<file path="src/rtl/dram_cmd_responder.sv">
// Device-side DRAM command responder: accepts ACT/RD/WR/REF over a 4-phase req/ack
// handshake, tracks open rows per bank and returns cmd_ack after timing-accurate latency.
module dram_cmd_responder #(
  parameter int NUMBER_OF_BANKS = 8,
  parameter int NUMBER_OF_ROWS  = 128,
  parameter int NUMBER_OF_COLS  = 8,
  parameter int T_RCD           = 3,
  parameter int T_RP            = 3,
  parameter int T_CL            = 2,
  parameter int T_RFC           = 8
) (
  input  logic                                clk,
  input  logic                                rst,
  input  logic                                cmd_req,
  input  logic [1:0]                          cmd,
  input  logic [$clog2(NUMBER_OF_BANKS)-1:0]  bank_rw,
  input  logic [$clog2(NUMBER_OF_ROWS)-1:0]   row_id,
  input  logic [$clog2(NUMBER_OF_COLS)-1:0]   col_id,
  output logic                                cmd_ack,
  output logic                                busy,
  output logic                                row_hit,
  output logic                                err,
  output logic                                rd_done,
  output logic [NUMBER_OF_BANKS-1:0]          open_bank_mask
);

  localparam int BW     = $clog2(NUMBER_OF_BANKS);
  localparam int RW     = $clog2(NUMBER_OF_ROWS);
  localparam int MISS_L = T_RP + T_RCD;
  localparam int MAX_A  = (MISS_L > T_RFC) ? MISS_L : T_RFC;
  localparam int MAX_L  = (MAX_A > T_CL) ? MAX_A : T_CL;
  localparam int CNTW   = $clog2(MAX_L + 1);

  localparam logic [1:0] CMD_ACT = 2'b00;
  localparam logic [1:0] CMD_RD  = 2'b01;
  localparam logic [1:0] CMD_WR  = 2'b10;

  typedef enum logic [1:0] {S_IDLE, S_WAIT, S_ACK} state_e;

  state_e               state_q;
  logic [CNTW-1:0]      cnt_q, cnt_d;
  logic [1:0]           cmd_q;
  logic [BW-1:0]        bank_q;
  logic [RW-1:0]        row_q;
  logic                 hit_q, hit_d;
  logic                 acc_err_q, acc_err_d;
  logic [NUMBER_OF_BANKS-1:0] open_q;
  logic [RW-1:0]        row_tbl_q [NUMBER_OF_BANKS];
  logic                 bank_open;

  // Column addresses carry no state in this model; they wrap freely in CW bits.
  logic unused_col;
  assign unused_col = ^col_id;

  assign open_bank_mask = open_q;

  // Latency (minus one) is decided from the bank state seen at acceptance.
  always_comb begin
    bank_open = open_q[bank_rw];
    hit_d     = 1'b0;
    acc_err_d = 1'b0;
    cnt_d     = CNTW'(T_CL - 1);
    case (cmd)
      CMD_ACT: begin
        if (!bank_open) begin
          cnt_d = CNTW'(T_RCD - 1);
        end else if (row_tbl_q[bank_rw] == row_id) begin
          hit_d = 1'b1;
          cnt_d = '0;
        end else begin
          cnt_d = CNTW'(MISS_L - 1);
        end
      end
      CMD_RD, CMD_WR: begin
        if (!bank_open) begin
          acc_err_d = 1'b1;
          cnt_d     = '0;
        end
      end
      default: cnt_d = CNTW'(T_RFC - 1);
    endcase
  end

  always_ff @(posedge clk) begin
    if (state_q == S_IDLE && cmd_req) begin
      cmd_q     <= cmd;
      bank_q    <= bank_rw;
      row_q     <= row_id;
      hit_q     <= hit_d;
      acc_err_q <= acc_err_d;
    end
  end

  always_ff @(posedge clk) begin
    if (rst) begin
      state_q <= S_IDLE;
      cnt_q   <= '0;
      cmd_ack <= 1'b0;
      busy    <= 1'b0;
      row_hit <= 1'b0;
      err     <= 1'b0;
      rd_done <= 1'b0;
      open_q  <= '0;
      for (int b = 0; b < NUMBER_OF_BANKS; b++) row_tbl_q[b] <= '0;
    end else begin
      err     <= 1'b0;
      rd_done <= 1'b0;
      case (state_q)
        S_IDLE: begin
          if (cmd_req) begin
            cnt_q   <= cnt_d;
            busy    <= 1'b1;
            state_q <= S_WAIT;
          end
        end
        S_WAIT: begin
          if (cnt_q == '0) begin
            cmd_ack <= 1'b1;
            row_hit <= hit_q;
            err     <= acc_err_q;
            rd_done <= (cmd_q == CMD_RD) && !acc_err_q;
            state_q <= S_ACK;
            if (cmd_q == CMD_ACT) begin
              open_q[bank_q]    <= 1'b1;
              row_tbl_q[bank_q] <= row_q;
            end else if (cmd_q == 2'b11) begin
              open_q <= '0;
            end
          end else begin
            cnt_q <= cnt_q - 1'b1;
          end
        end
        S_ACK: begin
          if (!cmd_req) begin
            cmd_ack <= 1'b0;
            busy    <= 1'b0;
            row_hit <= 1'b0;
            state_q <= S_IDLE;
          end
        end
        default: state_q <= S_IDLE;
      endcase
    end
  end

endmodule

</file>
<file path="config.mk">
export PLATFORM = ihp-sg13g2
export DESIGN_NAME = dram_cmd_responder
export DESIGN_NICKNAME = d
export VERILOG_FILES = /design/src/rtl/dram_cmd_responder.sv
export SDC_FILE = /design/constraint.sdc
export NUM_CORES = 1
export LEC_CHECK = 0
export BUFFER_PORTS_ARGS = -buffer_cell sg13g2_buf_2
export CAP_MARGIN = 40
export CORE_MARGIN = 25
export CORE_UTILIZATION = 50
export CTS_CLUSTER_SIZE = 5
export DETAILED_ROUTE_END_ITERATION = 10
export PLACE_DENSITY = 0.74
export SYNTH_ARGS = -nofsm -noshare
export SYNTH_HDL_FRONTEND = slang
export SYNTH_SLANG_ARGS = --single-unit
</file>
<file path="constraint.sdc">
create_clock -name clk -period 1.36 [get_ports clk]
set_input_delay 0.068 -clock clk [delete_from_list [all_inputs] [get_ports clk]]
set_output_delay 0.068 -clock clk [all_outputs]
set_load 0.01 [all_outputs]
</file>
# Yosys cells after proc, flatten, opt, wreduce, memory -nomap -nowiden
# Memories as Yosys holds them, arrays and structs flattened.
# Index checks and enable logic that the tools add are counted.
[word_totals]
memories = 1
register_bits = 33
output_inout_bits = 13
ram_bits = 56
[op_classes]
muxes = 36
order_cmp = 3
bitwise_logic = 3
eq_ne = 11
n_reduce_logical = 21
addsub = 1
[mem_list]
columns = ["memory", "words", "word_bits", "read_ports", "rd_ports_with_merged_regs", "write_ports", "line_no", "rtl"]
rows = [
  ["row_tbl_q", 8, 7, 1, 0, 8, "48", "logic [RW-1:0] row_tbl_q [NUMBER_OF_BANKS];"],
]
[op_table]
columns = ["operator", "count"]
rows = [
  ["1-bit two-way mux", 17],
  ["8-bit two-way mux", 2],
  ["4-bit one-hot mux with 2 select lines", 2],
  ["3-bit AND reduction", 5],
  ["3-bit two-way mux", 3],
  ["3-bit by 4-bit < comparator with 1-bit output (second input constant)", 2],
  ["4-bit two-way mux", 2],
  ["2-bit inequality test (second input constant)", 4],
  ["8-bit bitwise OR", 1],
  ["2-bit nonzero test", 4],
  ["7-bit == test", 1],
  ["7-bit two-way mux", 1],
  ["7-bit OR reduction", 1],
  ["2-bit by 1-bit == test with 1-bit output (second input constant)", 3],
  ["2-bit == test (second input constant)", 3],
  ["2-bit zero test", 3],
  ["2-bit two-way mux", 3],
  ["1-bit one-hot mux with 2 select lines", 3],
  ["2-bit one-hot mux with 3 select lines", 1],
  ["4-bit zero test", 1],
  ["4-bit by 1-bit subtractor with 4-bit output (second input constant)", 1],
  ["1-bit binary-select mux with 3-bit select", 1],
  ["1-bit demux with 3-bit select", 1],
  ["3-bit by 1-bit greater-or-equal comparator with 1-bit output (second input constant)", 1],
  ["other kinds (6)", 9],
]

# Logic depth before layout (Yosys ltp)
# Gate-level depths: netlist (run 1).
[logic_depth]
depth_word = 8
depth_mapped = 8
mapped_depth_nobuf = 6

# Worst setup path after synthesis (run 1)
# OpenSTA, ideal clock, no wires.
[synth_path]
kind = "flip-flop to flip-flop"
startpoint = "register cnt_q[0]"
endpoint = "memory row_tbl_q[1][0] in the netlist's numbering"
t_required_ps = 1242
t_arrival_ps = 1114
path_slack_ps = 127
stages_incl_launch_ff = 8
cell_sequence = "dfrbpq_1 -> nor4_2 -> nand2_2 -> nor4_2 -> and2_2 -> nand2_2 -> buf_8 -> mux2_1"
[synth_lines]
columns = ["element", "line_no", "rtl"]
rows = [
  ["start, declared", "41", "logic [CNTW-1:0] cnt_q, cnt_d;"],
  ["start signal, assigned", "111", "cnt_q <= cnt_d;"],
  ["start signal, assigned", "130", "cnt_q <= cnt_q - 1'b1;"],
  ["end, declared", "48", ""],
]

==> results of run 1 <==
==> cell usage in the layout (no fill, tap or decap), types with 2 or more instances in the layout <==
master         instances
o21ai_1               10
buf_8                 24
nand3_1                4
dfrbpq_1              86
and2_1                 4
buf_2                 32
nor3_1                 4
inv_1                 13
a221oi_1               2
mux4_1                14
buf_1                 28
nor4_2                 2
nor2b_1               60
mux2_1                82
nor3_2                 2
nand2b_1               4
buf_4                  2
nand2_1               10
nand2_2                6
xnor2_1                6
tiehi                 89
nor2_1                13
nor2b_2                5
dlygate4sd3_1         11
nor4_1                 2
a21oi_1               14
xor2_1                 3
dfrbpq_2               3
==> per-layer routing <==
layer   global-route usage  vias to the layer above  wire (um)
Metal5                   0                        -          0
Metal4                   0                        0        156
Metal3              0.0932                       37       5690
Metal2               0.155                     1361       7600
Metal1                   -                     1621          -
==> power groups by stage <==
stage,registers [W],clock network [W],logic [W]
after global placement,0.00378,0,0.000486
final,0.00375,0.00156,0.000531
after floorplan,0.00377,0,0.000408
after CTS,0.00374,0.00159,0.000520
after global routing,0.00376,0.00168,0.000580
after detailed placement,0.00378,0,0.000498
==> critical path, cell delays in order, from the launching register on <==
cell      delay (ns)
dfrbpq_2        0.19
nor4_2          0.21
nand2_2         0.10
nor4_2          0.17
nand2_2         0.15
nor2b_2         0.09
buf_8           0.11
mux2_1          0.16
==> kinds of logic after synthesis <==
logic type	count (synthesis)
AOI/OAI and AO/OA	28
DFF	89
other	1
muxes	96
and+or+nand+nor	120
buffers and inverters	38
xor gates and xnor gates	9
==> what timing repair did <==
item | in CTS | in global routing
hold buffers | 11 | 0
setup buffers | 0 | 1
endpoints found under the setup margin | 0 | 63
resized for setup | 0 | 8
hold endpoints to repair | 12 | 0
==> metrics by stage <==
stage / total power, W / hold slack, ns
final: 0.00583 / 0.130
after global routing: 0.00602 / 0.127
after CTS: 0.00585 / 0.130
after global placement: 0.00426 / 0.248
after detailed placement: 0.00428 / 0.255
after floorplan: 0.00418 / 0.197
==> registers in the layout, indices dropped and copies added (netlist names) <==
signal	flops
busy	1
cmd_ack	1
hit_q	1
row_q	7
rd_done	1
state_q	2
bank_q	3
open_bank_mask	8
row_tbl_q	56
row_hit	1
cmd_q	2
acc_err_q	1
err	1
cnt_q	4
==> worst max path at each step <==
stage                          from              end  slack, ns
floorplan                  cnt_q[0]  row_tbl_q[1][0]       0.13
global placement         bank_rw[0]         cnt_q[0]     -0.008
detailed placement       bank_rw[0]         cnt_q[0]      -0.06
CTS                 row_tbl_q[7][4]         cnt_q[0]       0.07
global route               cnt_q[1]  row_tbl_q[0][4]      -0.08
finish                     cnt_q[1]  row_tbl_q[0][6]       0.06
==> cell type report <==
class,count,share of cell area
clock buffer,17,0.0396
clock inverter,7,0.00385
inverter,6,0.00330
multi-input combinational,253,0.359
sequential,89,0.441
tie,89,0.0652
timing repair buffer,80,0.0885
==> results.txt, run 1 <==
* Dpl cells: 505
- Pwr Density: 589 nW/um2
* Outcome: finished, violations left
* Post-route insts no fill: 541
- For the final database, setup skew stands at 0.00325 ns.
* Reg clk slew, reported paths: 0.03 ns
* Post-DR wirelength/cell: 24.9 um
- Pleak: 446 nW
* Total negative setup slack: 0 ns
- Most instantiated library cell after synthesis: dfrbpq_1
- Of the total power, combinational logic draws 0.091.
- Hold-critical path depth: 4
* Count of clock tree sinks: 89
* Fraction of synthesized cell area taken by the top area cell type: 0.522
* Number of remaining DRC errors: 0
- Post-DR vias/cell: 5.58
- Of the total power, registers draw 0.642.
- The max-fanout violation count is 1.
* Initial antenna violation count: 0
- WP data arrival: 1.52 ns
- Via count of the first global-routing pass: 3256
* Type of origin of the critical path: flop
- Setup slack on the worst flop-to-flop path: 0.06 ns
- Most frequent cells after synthesis: dfrbpq_1 (89), mux2_1 (82), nor2b_1 (60), buf_4 (18)
- Number of input and output port buffers inserted: 27
* Number of buffers created by CTS: 17
- The die covers 32100 um2.
- Synthesis produced a netlist whose cell count is 381.
- Of the cells placed in the final design, the portion with a size suffix greater than 1 is 0.142.
* Simple-gate share of the synthesized area: 0.133
* Number of ports placed on the die boundary: 31
- Type of the worst setup path: reg -> reg
* Reg2reg end: row_tbl_q[0][6]
- CP endpoint kind: flop
- Post-detailed-placement half-perimeter wirelength: 9860 um
- For the worst flop-to-flop path, the logic depth is 7.
* Final clock period utilization by the worst path: 0.959
- Final instance area: 9900 um2
* DR pass1 iterations: 4
- Register Area: 4370 um2
* Count of routing violations after the opening detailed-route iteration: 95
- Via count: 3019
- IR Drop Worst-Case VDD: 6.52 mV
- Worst Hold Class: in -> reg
- Clock power frac: 0.267
* Final hold violation count: 0
* Worst EP required: 1.58 ns
* Final setup violation count: 0
- Summed over all layers, the routed wires come to 13400 um.
* Final critical delay including setup and external delays: 1.30 ns
* Vertical die dimension: 179 um
- # H-tree levels: 4
- Across the placement rows, the number of tap cells is 0.
- Net Sw Frac: 0.170
* Effective utilization at floorplan: 0.521
- For this run, the post-layout net count is 554.
* Overall Global Routing Usage: 0.0603
* RePlAce Congestion: 0.449
- Entering global routing, the biggest net connects 17 pins.
- Post-synthesis share of cell area spent on xor and xnor gates: 0.0156
* Ys flop type: dfrbpq_1
* TritonCTS clock tree: done
- The count of nets left with antenna violations once routing finished came out at 0.
* Max-slew violation count: 0
- Synth-to-Final Area Change: 18.5%
- Placed cell area: 9240 um2
- Area of the core region: 16000 um2
- The area fraction in compound gates after synthesis came to 0.0323.
* Count of antenna diodes in the layout: 0
- Die width: 179 um
- Unique masters post-synth: 32
- Worst-case setup margin in the final layout: 0.0559 ns
- For this run the aggregate overflow at the end of global routing stands at 0.
* Setup repair after global routing missed its margin: true
- Register area share after synthesis: 0.522
- First-pass GRT wire length: 21500 um
* Highest net fanout along the worst path: 7
- The later pin in the worst-skew pair is clocked with a latency of 0.34 ns.
- R2r startpoint: cnt_q[1]
- Clk buf depth: 2
* Standard-cell row count: 33
* YS warnings: 1
* Footprint of the multi-input gates: 3550 um2
- Number of maximum-capacitance violations: 0
- Relative slew margins: 0.898
- The internal power of the cells totals 0.00484 W.
* Synthesized area: 8360 um2
- Setup WS pre-CTS: -0.0608 ns
- Fin util: 0.617
- Violations in the final reports: max-fanout violations
- Synth Area per Inst: 21.9 um2
- By area, the combinational part of the netlist is dominated by multiplexers.
- Ranked by total cell area, the synthesized netlist is headed by dfrbpq_1 (52%), mux2_1 (18%), nor2b_1 (6.5%), mux4_1 (6.4%), buf_4 (3.1%).
* Min-Delay Startpoint: bank_rw[0]
- The layout has 786 filler cells.
* Worst Tran Pin Value: 0.256 ns
* Synth Register Bits: 89
- dfrbpq_1 takes more of the synthesized area than any other cell.
- Hold Crit Endpoint: bank_q[0]
* Multiplexer area fraction after synthesis: 0.242
- For this design the total switching power over the nets is 0.000990 W.
- Cell chosen for the clock root: buf_4
* Upper clock frequency limit: 767 MHz
(Power assumes the default switching activity.)
==> run 2: changes to the inputs <==
--- a/config.mk
+++ b/config.mk
@@ -7,11 +7,13 @@
 export LEC_CHECK = 0
 export BUFFER_PORTS_ARGS = -buffer_cell sg13g2_buf_2
 export CAP_MARGIN = 40
+export CELL_PAD_IN_SITES_DETAIL_PLACEMENT = 2
+export CELL_PAD_IN_SITES_GLOBAL_PLACEMENT = 2
 export CORE_MARGIN = 25
-export CORE_UTILIZATION = 50
+export CORE_UTILIZATION = 44
 export CTS_CLUSTER_SIZE = 5
 export DETAILED_ROUTE_END_ITERATION = 10
-export PLACE_DENSITY = 0.74
+export PLACE_DENSITY = 0.85
 export SYNTH_ARGS = -nofsm -noshare
 export SYNTH_HDL_FRONTEND = slang
 export SYNTH_SLANG_ARGS = --single-unit
==> run 2 against run 1 <==
Effect of this change:
- the flow still finishes with violations (max-fanout violations)
- clock-buffer cell count stayed put
- worst setup slack better by 0.0015 ns
- sequential share of layout area is 0.26 points lower
- clock power hardly changed
- via count hardly changed
- fmax is 0.11% higher
- sequential power hardly changed
- hold slack better by 0.049 ns
- first-iteration DRC count is 33% higher
- utilization is 8.4 points lower
- non-clock buffer count is 3 higher
- largest cell class unchanged
- largest power group unchanged
==> results.txt, run 2 (synthesized netlist as in run 1, its figures left out) <==
- CP delay by family, top: simple AND/OR/NAND/NOR gates
- After filler insertion, the fill cell instance count of the layout stands at 1099.
- Final clock period utilization by the worst path: 0.958
- Number of remaining DRC errors: 0
- Pleak: 591 nW
* Reg clk slew, reported paths: 0.04 ns
- Detailed Route WL: 16300 um
* Most frequent standard cell in the layout excluding fill and tap cells: tiehi
* Top library cells by usage in the layout, fill and taps aside: tiehi (89), dfrbpq_1 (87), mux2_1 (82)
- Type of the worst setup path: reg -> reg
* Worst Hold Class: in -> reg
- Outcome: finished, violations left
- Relative to the synthesized area, the layout overhead comes to 19.1%.
* First-pass GRT wire length: 25700 um
* Top reg by flops: row_tbl_q
* Hold-critical path depth: 4
- The first detailed-routing pass took 4 iterations.
- Dividing total power by cell area gives a power density of 592 nW/um2.
- Of the total power, combinational logic draws 0.094.
- The die covers 35300 um2.
* Share of total power in sequential cells: 0.636
* Number of maximum-capacitance violations: 0
- Flip-flop count of the largest register after layout: 56
- Buffers placed on the I/O ports in this run total 27.
- Post-route insts no fill: 544
* Final setup violation count: 0
- The wire-length estimate of the detail-placed layout is 11900 um.
- Via count: 3018
- Final critical delay including setup and external delays: 1.30 ns
- The final layout contains 557 nets.
* Net Sw Frac: 0.177
- Entering global routing, the biggest net connects 17 pins.
* Post-DR wirelength/cell: 30.0 um
- The max-fanout violation count was 1.
* Worst EP required: 1.58 ns
- Worst Tran Pin Value: 0.226 ns
* Worst stage delay on the critical path: 0.20 ns
- The clock tree synthesis step divided the H-tree into 4 levels.
* Cell chosen for the clock root: buf_4
- At the end of the flow the core is filled with cells to 0.533.
- During I/O placement, the number of pins put on the boundary was 31.
- Tap insertion was completed with 0 tapcells.
- TritonCTS built the clock tree.
- Count of clock tree sinks: 89
* Clk buf depth: 2
- Count of antenna diodes in the layout: 0
* Initial antenna violation count: 0
- Across the VDD grid, the largest voltage drop is 6.45 mV.
- CP endpoint kind: flop
- Via count of the first global-routing pass: 3509
- For the worst flop-to-flop path, the logic depth is 7.
* Overall Global Routing Usage: 0.0643
- Summing all placed instances gives a cell area of 9260 um2.
* Violations in the final reports: max-fanout violations
- After detailed placement, the design holds a cell count of 507.
- Standard-cell row count: 36
* Reg2reg end: row_tbl_q[0][1]
- The share of total power dissipated in the clock network is 0.270.
* WP data arrival: 1.53 ns
- Worst clock skew on the final layout: 0.00531 ns
- The worst hold path terminates at bank_q[0].
- The internal portion of the total power is 0.00485 W.
- Min-Delay Startpoint: bank_rw[0]
- The worst setup path is launched from a flop.
- Total negative setup slack: 0 ns
- Walking the worst path, the cells encountered are nor4_2, nand2_2, nor4_2, nand2_2, nor2b_2, buf_8, mux2_1.
- Final instance area: 9950 um2
- The number of failing hold endpoints at the final stage came to 0.
* Number of buffers created by CTS: 17
- Highest net fanout along the worst path: 7
* Residual overflow from global routing: 0
- Headroom to the max-slew limit came out at 0.910.
* Upper clock frequency limit: 768 MHz
- The detailed router finished its first iteration with 126 violations.
- The region available for standard cell placement spans 18700 um2.
- Net switching power: 0.00104 W
- Die width: 188 um
- Setup repair after global routing could not meet its margin everywhere.
* WHS: 0.179 ns
- The congestion estimate from routability-driven global placement came to 0.449.
- For this design, the slowest cell found on the critical path is dfrbpq_2.
- For this configuration, the core starts out at a cell density of 0.447.
* Worst path buffer plus inverter count: 1
* Setup slack on the worst flop-to-flop path: 0.06 ns
* Vertical die dimension: 188 um
- At the later pin of the worst-skew pair, clock insertion delay measures 0.34 ns.
* Number of nets with antenna violations after detailed routing: 0
- R2r startpoint: cnt_q[1]
- Ratio of cells with drive above 1 in the final layout: 0.151
- Using the TritonRoute via totals, the vias-per-cell ratio works out to 5.55.
* Max-slew violation count: 0
[run 2: changes by cell type in the layout (fill, tap and decap cells not counted), sizes merged]
cell / change
buf: +3
[run 2: stage by stage]
step | setup slack (ns) | power (W)
4_1_cts | 0.00366 | 0.00591
5_1_grt | -0.0548 | 0.00610
3_5_place_dp | -0.100 | 0.00430
6_report | 0.0574 | 0.00589
3_3_place_gp | -0.0560 | 0.00428
2_1_floorplan | 0.127 | 0.00418
[run 2: power groups by stage]
stage	registers [W]	logic, W	clock network, W
2_1_floorplan	0.00377	0.000408	0
3_3_place_gp	0.00378	0.000502	0
3_5_place_dp	0.00378	0.000519	0
4_1_cts	0.00375	0.000546	0.00162
5_1_grt	0.00376	0.000615	0.00173
6_report	0.00375	0.000554	0.00159
[run 2: repair_timing]
item                                    CTS  global route
hold buffers                             11             0
pin swaps                                 1             8
setup buffers                             0             3
hold endpoints to repair                 13             0
gates resized for setup                   1            10
endpoints found under the setup margin    1            67
[run 2: how the worst max path moves through the flow]
stage | from | cells past startpoint | end | slack, ns
global placement | bank_rw[0] | 8 | cnt_q[0] | -0.06
floorplan | cnt_q[0] | 7 | row_tbl_q[1][0] | 0.13
global route | cnt_q[1] | 7 | row_tbl_q[1][4] | -0.05
CTS | cnt_q[1] | 7 | row_tbl_q[1][1] | 0.004
detailed placement | bank_rw[0] | 8 | hit_q | -0.1
finish | cnt_q[1] | 7 | row_tbl_q[0][1] | 0.06
[run 2: worst register-to-register path: stages, from the launching register on]
cell and delay (ns):
dfrbpq_2 0.20, nor4_2 0.18, nand2_2 0.09, nor4_2 0.18, nand2_2 0.16, nor2b_2 0.09
buf_8 0.11, mux2_1 0.17
[run 2: cell type report]
| class | instances | area, um2 | area share |
|---|---|---|---|
| Multi-Input combinational cell | 253 | 3570 | 0.358 |
| Clock inverter | 7 | 38.1 | 0.00383 |
| Inverter | 6 | 32.7 | 0.00328 |
| Timing Repair Buffer | 83 | 914 | 0.0919 |
| Sequential cell | 89 | 4360 | 0.438 |
| Clock buffer | 17 | 392 | 0.0394 |
| Tie cell | 89 | 646 | 0.0649 |
[run 2: layer usage]
| layer | part of all wire | wire length, um | GRT usage |
|---|---|---|---|
| Metal2 | 0.58 | 9420 | 0.168 |
| Metal4 | 0.0061 | 99 | 0 |
| Metal3 | 0.42 | 6790 | 0.0970 |
| Metal5 | 0 | 0 | 0 |
==> run 3: changes to the inputs <==
--- a/config.mk
+++ b/config.mk
@@ -5,7 +5,7 @@
 export SDC_FILE = /design/constraint.sdc
 export NUM_CORES = 1
 export LEC_CHECK = 0
-export BUFFER_PORTS_ARGS = -buffer_cell sg13g2_buf_2
+export BUFFER_PORTS_ARGS = -buffer_cell sg13g2_buf_4
 export CAP_MARGIN = 40
 export CELL_PAD_IN_SITES_DETAIL_PLACEMENT = 2
 export CELL_PAD_IN_SITES_GLOBAL_PLACEMENT = 2
==> run 3 against run 2 <==
Effect of this change:
- the flow still finishes with violations (max-fanout violations)
- sequential share of layout area shrank 0.67 points
- clock-buffer cell count unchanged
- non-clock buffer count rose by 7
- flip-flop and latch count is the same
- total power grew 0.32%
- utilization is 0.85 points higher
- register-to-register slack lost 0.03 ns
- combinational power grew 4.5%
- routed wire length hardly changed
- fmax shrank 2.1%
- worst setup slack got worse by 0.027 ns
- critical endpoint is now row_tbl_q[1][2]
- largest cell class unchanged
- largest power group unchanged
==> results.txt, run 3 (synthesized netlist as in run 1, its figures left out) <==
- For this design the top-level I/O count stands at 31.
- Via count: 3086
- For the finished layout, the period the worst path requires is 1.33 ns.
- Setup repair after global routing missed its margin: true
- Cell chosen for the clock root: buf_4
- Overall Global Routing Usage: 0.0642
- VDD sags by at most 7.61 mV.
* Worst Hold Class: in -> reg
- TritonCTS built the clock tree.
- Highest net fanout along the worst path: 7
- Cell internal power dissipation: 0.00487 W
* Fin util: 0.541
- Of the total power, the clock network draws 0.267.
- The library cell used most frequently in the layout, excluding fill and tap cells, is tiehi.
- Pwr Density: 584 nW/um2
- Share of total power in sequential cells: 0.635
- Data on the critical path arrives at its endpoint at 1.55 ns.
- Initial antenna violation count: 0
* Pins over their fanout limit: 1
- The critical path is of the reg -> reg type.
- Entering global routing, the biggest net connects 17 pins.
- Fill cells in the final layout number 1073.
* Reg clk slew, reported paths: 0.03 ns
- Final hold violation count: 0
- Post-route insts no fill: 551
* Flip-flop count of the largest register after layout: 56
- The wire-length estimate of the detail-placed layout is 11800 um.
- The largest single stage delay on the critical path is 0.20 ns.
- After floorplanning, the core was divided into 36 placement rows.
* Worst path buffer plus inverter count: 1
- Dpl cells: 510
- For this run, the post-layout net count is 564.
* Effective utilization at floorplan: 0.447
- Measured against its own limit, the worst slew margin works out to 0.883.
- At the worst endpoint, the required time is 1.58 ns.
- The die is 188 um tall.
* Final clock period utilization by the worst path: 0.978
- After detailed routing, the average wire length per cell comes to 29.6 um.
- Pleak: 591 nW
- Count of routing violations after the opening detailed-route iteration: 144
* Outcome: finished, violations left
- Ratio of cells with drive above 1 in the final layout: 0.142
* Top library cells by usage in the layout, fill and taps aside: tiehi (89), dfrbpq_1 (86), mux2_1 (82)
- Area of the core region: 18700 um2
- More flip-flops sit in one register than any other, and that register is row_tbl_q.
- Upper clock frequency limit: 752 MHz
- Clock skew on the completed layout was measured at 0.00275 ns.
- Input and output buffers added on the ports amount to 27.
- Setup violations remaining at the end of the flow were counted as 0.
- Across the placement rows, the number of tap cells is 0.
* Register Area: 4370 um2
- Summed over all layers, the global routing overflow is 0.
- Violations in the final reports: max-fanout violations
- Via count of the first global-routing pass: 3574
- Footprint of the multi-input gates: 3550 um2
- Worst Tran Pin Value: 0.294 ns
- Prior to clock tree synthesis, the placed netlist has a worst setup slack of -0.0371 ns.
- Number of maximum-capacitance violations: 0
- The clock passes through at most 2 buffers.
- Max-slew violation count: 0
- The number of antenna diodes in the final layout is 0.
- Number of buffers created by CTS: 17
- CP endpoint kind: flop
- Slowest cell on the critical path: and2_2
- The share of total power dissipated in combinational logic is 0.098.
- Net switching power: 0.00104 W
* Die width: 188 um
- Synth-to-Final Area Change: 21.0%
- Net Sw Frac: 0.176
- After detailed routing, the number of remaining DRC violations is 0.
- For this design, the sink count on the clock tree is 89.
- Clock latency on the worst-skew pair: 0.34 ns
- Ordered cell list for the critical path: nor4_2, nand2_2, nor4_2, and2_2, nand2_2, buf_8, mux2_1
* Post-DR vias/cell: 5.60
- STA classifies the critical path startpoint as a flop.
- # H-tree levels: 4
* Detailed Route WL: 16300 um
* DR pass1 iterations: 4
- Number of nets with antenna violations after detailed routing: 0
- Area enclosed by the die boundary: 35300 um2
- Setup slack on the critical path of the routed design comes to 0.0300 ns.
- CP delay by family, top: simple AND/OR/NAND/NOR gates
* First-pass GRT wire length: 25700 um
- Setup total negative slack on the finished layout was measured at 0 ns.
- Routability-driven placement finished with a final weighted congestion of 0.448.
run 3: what timing repair did:
item | CTS | global route
hold endpoints to repair | 12 | 0
hold buffers | 11 | 0
gates resized for setup | 0 | 5
setup endpoints to repair | 0 | 60
setup buffers | 0 | 6
run 3: worst min-delay path: stages:
cell and delay (ns):
buf_4 0.08, buf_2 0.15, mux2_1 0.15
run 3: metrics by stage:
step / instance area, um2 / total power (W) / hold WS [ns]
floorplan: 9000 / 0.00418 / 0.197
global placement: 9430 / 0.00430 / 0.272
detailed placement: 9430 / 0.00432 / 0.273
CTS: 10000 / 0.00593 / 0.139
global route: 10100 / 0.00611 / 0.135
finish: 10100 / 0.00591 / 0.147
run 3: layout make-up:
cell class,count,share of cell area
tie cells,89,0.0639
repair buffers,90,0.107
clock inverters,7,0.00377
clock buffers,17,0.0388
inverters,6,0.00323
multi-input cells,253,0.351
flip-flops and latches,89,0.432
run 3: layer usage:
layer / wire length (um) / GRT usage / vias up
Metal4: 75 / 0 / 0
Metal5: 0 / 0 / -
Metal1: - / - / 1642
Metal2: 9630 / 0.171 / 1428
Metal3: 6610 / 0.0942 / 16
run 3: final timing paths:
check	start	endpoint	slack, ns	cells after the start
worst max-delay path	cnt_q[0]	row_tbl_q[1][2]	0.03	7
worst min-delay path	bank_rw[2]	bank_q[2]	0.15	3
worst max register to register	cnt_q[0]	row_tbl_q[1][2]	0.03	7
worst min register to register	cmd_ack	cmd_ack	0.30	2
run 3: power groups by stage:
stage	Clock (W)	Combinational [W]	Sequential, W
after detailed placement	0	0.000536	0.00379
final	0.00158	0.000579	0.00375
after global placement	0	0.000518	0.00378
after CTS	0.00162	0.000562	0.00375
after global routing	0.00172	0.000635	0.00376
after floorplan	0	0.000408	0.00377
